==> config.mk <==
export PLATFORM = ihp-sg13g2
export DESIGN_NAME = alu_mdu_unit
export DESIGN_NICKNAME = d
export VERILOG_FILES = /design/src/rtl/alu_mdu_unit.sv
export SDC_FILE = /design/constraint.sdc
export NUM_CORES = 2
export LEC_CHECK = 0
export BUFFER_PORTS_ARGS = -buffer_cell sg13g2_buf_1
export CAP_MARGIN = 20
export CORE_ASPECT_RATIO = 1.4
export CORE_UTILIZATION = 40
export DETAILED_ROUTE_END_ITERATION = 16
export GPL_TIMING_DRIVEN = 0
export PLACE_DENSITY = 0.58
export SLEW_MARGIN = 20
export SYNTH_ARGS = -nofsm -noshare
export SYNTH_HDL_FRONTEND = slang
export SYNTH_SLANG_ARGS = --single-unit
export TNS_END_PERCENT = 1
==> constraint.sdc <==
create_clock -name clk -period 13.01 [get_ports clk]
set_clock_uncertainty 0.2 [all_clocks]
set_input_delay 1.9515 -clock clk [delete_from_list [all_inputs] [get_ports clk]]
set_output_delay 1.9515 -clock clk [all_outputs]
set_load 0.01 [all_outputs]
==> src/rtl/alu_mdu_unit.sv <==
// Integer ALU with iterative multiply/divide behind a valid/ready handshake.
// Single-cycle ops finish in one cycle; MUL and DIV classes use shift-add / restoring loops.
module alu_mdu_unit #(
  parameter int XLEN               = 32,
  parameter int MUL_BITS_PER_CYCLE = 1
) (
  input  logic            clk,
  input  logic            rst,
  input  logic [6:0]      opcode,
  input  logic [2:0]      funct3,
  input  logic [6:0]      funct7,
  input  logic [XLEN-1:0] op_a,
  input  logic [XLEN-1:0] op_b,
  input  logic            in_valid,
  output logic            in_ready,
  input  logic            flush,
  output logic            out_valid,
  input  logic            out_ready,
  output logic [XLEN-1:0] result,
  output logic            illegal
);
  localparam int SHW       = $clog2(XLEN);
  localparam int MUL_STEPS = XLEN / MUL_BITS_PER_CYCLE;

  typedef enum logic [4:0] {
    OP_ADD, OP_SUB, OP_SLL, OP_SLT, OP_SLTU, OP_XOR, OP_SRL, OP_SRA, OP_OR, OP_AND,
    OP_MUL, OP_MULH, OP_MULHSU, OP_MULHU, OP_DIV, OP_DIVU, OP_REM, OP_REMU, OP_ILL
  } op_e;
  typedef enum logic [1:0] {S_IDLE, S_MUL, S_DIV, S_DONE} state_e;

  state_e              state_q;
  op_e                 op_d, op_q;
  logic [XLEN-1:0]     a_q, y_q, result_q;
  logic [2*XLEN-1:0]   acc_q, x_q;
  logic [SHW-1:0]      cnt_q;
  logic                neg_q, aneg_q, dz_q, ovf_q, illegal_q;

  always_comb begin
    op_d = OP_ILL;
    case (opcode)
      7'b0000011, 7'b0100011, 7'b1101111,
      7'b1100111, 7'b0110111, 7'b0010111: op_d = OP_ADD;
      7'b1100011: op_d = OP_SUB;
      7'b0010011: begin
        case (funct3)
          3'b000: op_d = OP_ADD;
          3'b001: op_d = OP_SLL;
          3'b010: op_d = OP_SLT;
          3'b011: op_d = OP_SLTU;
          3'b100: op_d = OP_XOR;
          3'b101: op_d = funct7[5] ? OP_SRA : OP_SRL;
          3'b110: op_d = OP_OR;
          default: op_d = OP_AND;
        endcase
      end
      7'b0110011: begin
        if (funct7 == 7'b0000000) begin
          case (funct3)
            3'b000: op_d = OP_ADD;
            3'b001: op_d = OP_SLL;
            3'b010: op_d = OP_SLT;
            3'b011: op_d = OP_SLTU;
            3'b100: op_d = OP_XOR;
            3'b101: op_d = OP_SRL;
            3'b110: op_d = OP_OR;
            default: op_d = OP_AND;
          endcase
        end else if (funct7 == 7'b0100000) begin
          if (funct3 == 3'b000)      op_d = OP_SUB;
          else if (funct3 == 3'b101) op_d = OP_SRA;
        end else if (funct7 == 7'b0000001) begin
          case (funct3)
            3'b000: op_d = OP_MUL;
            3'b001: op_d = OP_MULH;
            3'b010: op_d = OP_MULHSU;
            3'b011: op_d = OP_MULHU;
            3'b100: op_d = OP_DIV;
            3'b101: op_d = OP_DIVU;
            3'b110: op_d = OP_REM;
            default: op_d = OP_REMU;
          endcase
        end
      end
      default: op_d = OP_ILL;
    endcase
  end

  logic [SHW-1:0]  shamt;
  logic [XLEN-1:0] alu_res;
  assign shamt = op_b[SHW-1:0];

  always_comb begin
    alu_res = '0;
    case (op_d)
      OP_ADD:  alu_res = op_a + op_b;
      OP_SUB:  alu_res = op_a - op_b;
      OP_SLL:  alu_res = op_a << shamt;
      OP_SLT:  alu_res = {{(XLEN-1){1'b0}}, $signed(op_a) < $signed(op_b)};
      OP_SLTU: alu_res = {{(XLEN-1){1'b0}}, op_a < op_b};
      OP_XOR:  alu_res = op_a ^ op_b;
      OP_SRL:  alu_res = op_a >> shamt;
      OP_SRA:  alu_res = $signed(op_a) >>> shamt;
      OP_OR:   alu_res = op_a | op_b;
      OP_AND:  alu_res = op_a & op_b;
      default: alu_res = '0;
    endcase
  end

  // Both iterative units work on magnitudes; signs are reapplied at the end.
  logic            is_mul, is_div, a_sgn, b_sgn, a_neg, b_neg;
  logic [XLEN-1:0] a_mag, b_mag;
  assign is_mul = op_d inside {OP_MUL, OP_MULH, OP_MULHSU, OP_MULHU};
  assign is_div = op_d inside {OP_DIV, OP_DIVU, OP_REM, OP_REMU};
  assign a_sgn  = op_d inside {OP_MULH, OP_MULHSU, OP_DIV, OP_REM};
  assign b_sgn  = op_d inside {OP_MULH, OP_DIV, OP_REM};
  assign a_neg  = a_sgn & op_a[XLEN-1];
  assign b_neg  = b_sgn & op_b[XLEN-1];
  assign a_mag  = a_neg ? -op_a : op_a;
  assign b_mag  = b_neg ? -op_b : op_b;

  logic [2*XLEN-1:0] mul_acc, mul_prod;
  logic [XLEN-1:0]   mul_res;
  always_comb begin
    mul_acc = acc_q;
    for (int j = 0; j < MUL_BITS_PER_CYCLE; j++)
      if (y_q[j]) mul_acc = mul_acc + (x_q << j);
    mul_prod = neg_q ? -mul_acc : mul_acc;
    mul_res  = (op_q == OP_MUL) ? mul_prod[XLEN-1:0] : mul_prod[2*XLEN-1:XLEN];
  end

  // Restoring step: remainder lives in acc_q, dividend/quotient shifts through x_q.
  logic [XLEN:0]   shifted;
  logic            div_ge, is_quo;
  logic [XLEN-1:0] rem_nxt, quo_nxt, div_res, spec_res;
  always_comb begin
    shifted  = {acc_q[XLEN-1:0], x_q[XLEN-1]};
    div_ge   = shifted >= {1'b0, y_q};
    rem_nxt  = div_ge ? shifted[XLEN-1:0] - y_q : shifted[XLEN-1:0];
    quo_nxt  = {x_q[XLEN-2:0], div_ge};
    is_quo   = op_q inside {OP_DIV, OP_DIVU};
    div_res  = is_quo ? (neg_q ? -quo_nxt : quo_nxt) : (aneg_q ? -rem_nxt : rem_nxt);
    if (dz_q) spec_res = is_quo ? '1 : a_q;
    else      spec_res = is_quo ? a_q : '0;
  end

  always_ff @(posedge clk) begin
    if (rst) begin
      state_q   <= S_IDLE;
      op_q      <= OP_ILL;
      a_q       <= '0;
      y_q       <= '0;
      acc_q     <= '0;
      x_q       <= '0;
      cnt_q     <= '0;
      neg_q     <= 1'b0;
      aneg_q    <= 1'b0;
      dz_q      <= 1'b0;
      ovf_q     <= 1'b0;
      result_q  <= '0;
      illegal_q <= 1'b0;
    end else if (flush) begin
      state_q <= S_IDLE;
    end else begin
      case (state_q)
        S_IDLE: if (in_valid) begin
          op_q      <= op_d;
          a_q       <= op_a;
          y_q       <= b_mag;
          x_q       <= {{XLEN{1'b0}}, a_mag};
          acc_q     <= '0;
          neg_q     <= a_neg ^ b_neg;
          aneg_q    <= a_neg;
          dz_q      <= (op_b == '0);
          ovf_q     <= a_sgn & b_sgn & (op_a == {1'b1, {(XLEN-1){1'b0}}}) & (op_b == '1);
          illegal_q <= (op_d == OP_ILL);
          if (is_mul) begin
            cnt_q   <= SHW'(MUL_STEPS-1);
            state_q <= S_MUL;
          end else if (is_div) begin
            cnt_q   <= SHW'(XLEN-1);
            state_q <= S_DIV;
          end else begin
            result_q <= alu_res;
            state_q  <= S_DONE;
          end
        end
        S_MUL: begin
          acc_q <= mul_acc;
          x_q   <= x_q << MUL_BITS_PER_CYCLE;
          y_q   <= y_q >> MUL_BITS_PER_CYCLE;
          cnt_q <= cnt_q - 1'b1;
          if (cnt_q == '0) begin
            result_q <= mul_res;
            state_q  <= S_DONE;
          end
        end
        S_DIV: begin
          if (dz_q | ovf_q) begin
            result_q <= spec_res;
            state_q  <= S_DONE;
          end else begin
            acc_q <= {{XLEN{1'b0}}, rem_nxt};
            x_q   <= {{XLEN{1'b0}}, quo_nxt};
            cnt_q <= cnt_q - 1'b1;
            if (cnt_q == '0) begin
              result_q <= div_res;
              state_q  <= S_DONE;
            end
          end
        end
        S_DONE: if (out_ready) state_q <= S_IDLE;
        default: state_q <= S_IDLE;
      endcase
    end
  end

  assign in_ready  = (state_q == S_IDLE);
  assign out_valid = (state_q == S_DONE);
  assign result    = result_q;
  assign illegal   = illegal_q;
endmodule
==> summary.txt <==
Floorplan
  • Die Span X: 372 um
  • Die Y: ~510 um
  • I/O Pins: about 120
  • Initial Utilization: ~40%
  • Rows: between 100 and 150
  • Tapcells: 0
  • Core area: approximately 160,000 sq um
  • Die ar.: 189,000 sq um

Timing
  • RSZ-0062 raised after global routing: no
  • WHS: about 0.10 ns
  • Setup TNS: 0 ns
  • Final setup fails: 0
  • Slew headroom: 66.7%
  • Final Max Slew Viols: 0
  • Max Fclk: between 100 and 150 MHz
  • Final hold vios: 0
  • Max-fanout violation count: 0
  • Post-route clock period utilization: a little over half
  • Worst-Margin Slew: roughly 0.83 ns
  • Post-layout min period: slightly below 7 ns

Flow run
  • Max cap viols: 0

Pwr
  • Combinational power share: approximately 38%
  • Part of the power in registers: between 30% and 40%
  • Pwr Density: about 41 nW/um^2
  • Net Sw Frac: ~36%
  • Peak VDD IR: ~1.4 mV
  • Cell-internal power: between 1.5 and 2 mW
  • Leakage: around 5600 nW
  • Clock power frac: between 20% and 30%
  • NetSw: between 1 and 1.5 mW

Critical path
  • R2R Setup Slk: approximately 6.9 ns
  • CP cell instances: buf_1 -> buf_1 -> nor3_1 -> o21ai_1 -> o21ai_1 -> a22oi_1 -> nor3_1 -> o21ai_1 -> a21o_1 -> buf_1 -> buf_1 -> buf_1 -> buf_1 -> buf_1 -> buf_1 -> buf_1 -> buf_1 -> buf_1 -> o21ai_1 -> xnor2_1 -> a21oi_1 -> a21oi_1 -> a22oi_1 -> a21oi_1
  • Crit. End Element: flip-flop
  • FF-to-FF Start: y_q[0]$_SDFFE_PP0P_
  • Worst Setup Start Kind: input pin
  • Crit-path leading delay family: buffers and inverters
  • Crit path DAT: roughly 6.8 ns
  • Critical path peak fanout: 8
  • CP Data Required Time: roughly 13 ns
  • R2r endpoint: result[0]$_SDFFE_PP0P_
  • R2R cell count: 29
  • Buffers and inverters on the worst path: 11
  • CP most frequent cell: buf_1
  • Max incr delay on CP: ~0.42 ns
  • Levels on crit path: 24
  • CP Class: input pin to flip-flop
  • Critical Path Slowest Stage Cell: buf_1

Clocking
  • Latest clock arrival within the worst-skew pair: between 0.2 and 0.3 ns
  • Post-cts sizing count: 0
  • CTS tree: done
  • Post-CTS Setup Bufs: 0
  • Root buffer cell: buf_16
  • CTS HTree Levels: 3
  • Total CTS buffers: 40
  • Cts hold-fix bufs: 0
  • Clk buf depth: 3
  • Worst-path clk slew: roughly 0.030 ns
  • CTS sink cnt: approximately 240

Layout
  • Share of layout cells above drive strength 1: between 2 and 3%
  • Final Cell Area: 70,700 sq um
  • Total Nets Final: 6,574
  • Multi-input gate area: ~44,000 sq um
  • Final non-filler cell total: approximately 6,500
  • Filler cells: 10,500
  • Area growth from synthesis to layout: 11.1%
  • Final core utilization: between 40% and 50%
  • Register Area: 11,800 sq um

Yosys
  • Synth area leaders: dfrbpq_1 (19%), nor2_1 (8.0%), a21oi_1 (7.8%)
  • Sequential share of the synthesized area: between 10% and 20%
  • Top cell type's share of synthesized area: a little under a fifth
  • Synth warn: 1
  • Mux cell area share after synthesis: about 4.5%
  • Most used flip-flop cell after synthesis: dfrbpq_1
  • Most common cell in the synthesized netlist: nor2_1
  • Register bit total from synthesis: about 240
  • Post-synthesis simple-gate area fraction: around a third
  • Syn_area_per_cell: 11.1 sq um
  • Synth cell types: 37
  • Commonest cells post-synth: nor2_1 (698), nand2_1 (665), buf_1 (663)
  • Netlist Area Pre-Place: ~64,000 sq um
  • Xor/xnor cell area share of the yosys netlist: between 8 and 9%
  • Post-Syn Instances: 5,738
  • Complex-gate fraction of the synthesized area: between 20% and 30%
  • Top cell type by total area after synthesis: dfrbpq_1
  • Main combinational cell family by area after synthesis: simple AND/OR/NAND/NOR gates

Global route
  • Total GRT Usage: a little under a fifth
  • Initial antenna violation count: 0
  • First-pass GRT wire length: approximately 370,000 um
  • Gr ovfl total: 0
  • Largest net degree at the start of global routing: 9
  • Number of global-route vias before repair: between 40,000 and 50,000

Place
  • Placed cells: between 6,000 and 7,000
  • Area post-placement: 68,800 sq um
  • HPWL Detailed: approximately 240,000 um
  • Final Wtd Congestion: about 0.76
  • Port Buf Inserts: 53

Drt
  • Pre-Repair DR Iteration Count: 6
  • Final ANT Viol Nets: 0
  • Drc violations: 0
  • Routed wire length: 274,000 um
  • 1st-iter DRT viols: ~6,200
  • Via count: 48,100
  • Routed length per placed instance: 42.2 um
  • Via/cell ratio: approximately 7.4

Min path
  • Hold wc startpoint: a_q[14]$_SDFFE_PP0P_
  • Hold EP: a_q[14]$_SDFFE_PP0P_
  • Hold-critical path depth: 2
  • Worst Hold Class: flip-flop to flip-flop

Run status
  • Status: complete, no violations
## worst max-delay path by stage
stage | start | endpoint
finish | funct7[5] | result[12]$_SDFFE_PP0P_
floorplan | op_b[2] | result[30]$_SDFFE_PP0P_
detailed placement | funct7[5] | result[12]$_SDFFE_PP0P_
global placement | opcode[0] | result[13]$_SDFFE_PP0P_
CTS | funct7[5] | result[12]$_SDFFE_PP0P_
global route | funct3[1] | result[17]$_SDFFE_PP0P_
## tightest hold or removal path: cells and delay by family, from the launching register on
kind               cells  cell delay (ns)
AOI/OAI and AO/OA      1             0.05
DFF                    1             0.18
and+or+nand+nor        1             0.04
## logic make-up after synthesis
kind of cell | count (synthesis)
other | 1
xor gates and xnor gates | 360
AOI/OAI and AO/OA | 1486
buffers and inverters | 982
and+or+nand+nor | 2524
DFF | 241
muxes | 144
## per-layer routing
layer   wire (um)  share of wire (%)  GRT usage [%]
Metal2     118000                 43           44.9
Metal3      92600                 34           21.8
Metal4      62700                 23           9.54
Metal5       1300               0.47        0.00727
## through the flow
stage | total power [mW] | setup slack [ns]
2_1_floorplan | 1.70 | 8.05
3_3_place_gp | 2.06 | 6.72
3_5_place_dp | 2.12 | 6.25
4_1_cts | 2.86 | 6.60
5_1_grt | 2.99 | 6.32
6_report | 2.91 | 6.19
## power groups by stage
stage               Combinational (mW)  Clock, mW  Sequential [mW]
floorplan                        0.635          0             1.07
global placement                 0.987          0             1.07
detailed placement                1.05          0             1.07
CTS                               1.05      0.743             1.06
global route                      1.16      0.773             1.07
finish                            1.09      0.748             1.06
## cell usage in the layout (no fill, tap or decap), drive strengths merged
| master | count |
|---|---|
| buf | 1301 |
| nor2 | 699 |
| nand2 | 665 |
| a21oi | 547 |
| o21ai | 530 |
| xnor2 | 267 |
| dfrbpq | 241 |
| tiehi | 241 |
| nand3 | 227 |
| nor3 | 226 |
| inv | 192 |
| a221oi | 166 |
| a22oi | 145 |
| mux2 | 132 |
| nand2b | 127 |
| and2 | 116 |
| a21o | 98 |
| or2 | 94 |
| xor2 | 93 |
| nand4 | 85 |
| nor4 | 80 |
| nor2b | 74 |
| or3 | 36 |
| nand3b | 30 |
| or4 | 26 |
| and3 | 22 |
| and4 | 17 |
| mux4 | 12 |
| antennanp | 1 |
## layout make-up
class	count	area share (%)
diodes	1	0.00770
inverters	191	1.47
clock inverters	1	0.00770
clock buffers	42	2.69
flip-flops and latches	241	16.7
repair buffers	468	4.80
tie cells	241	2.47
multi-input cells	4514	62.9
plain buffers	791	8.94
## flip-flops by register name, indices dropped and copies added, names as in the netlist
register / count
neg_q: 1
aneg_q: 1
op_q: 5
a_q: 32
y_q: 32
dz_q: 1
ovf_q: 1
x_q: 64
result: 32
illegal: 1
state_q: 2
acc_q: 64
cnt_q: 5
No activity file was read; power rests on OpenSTA's default activity.
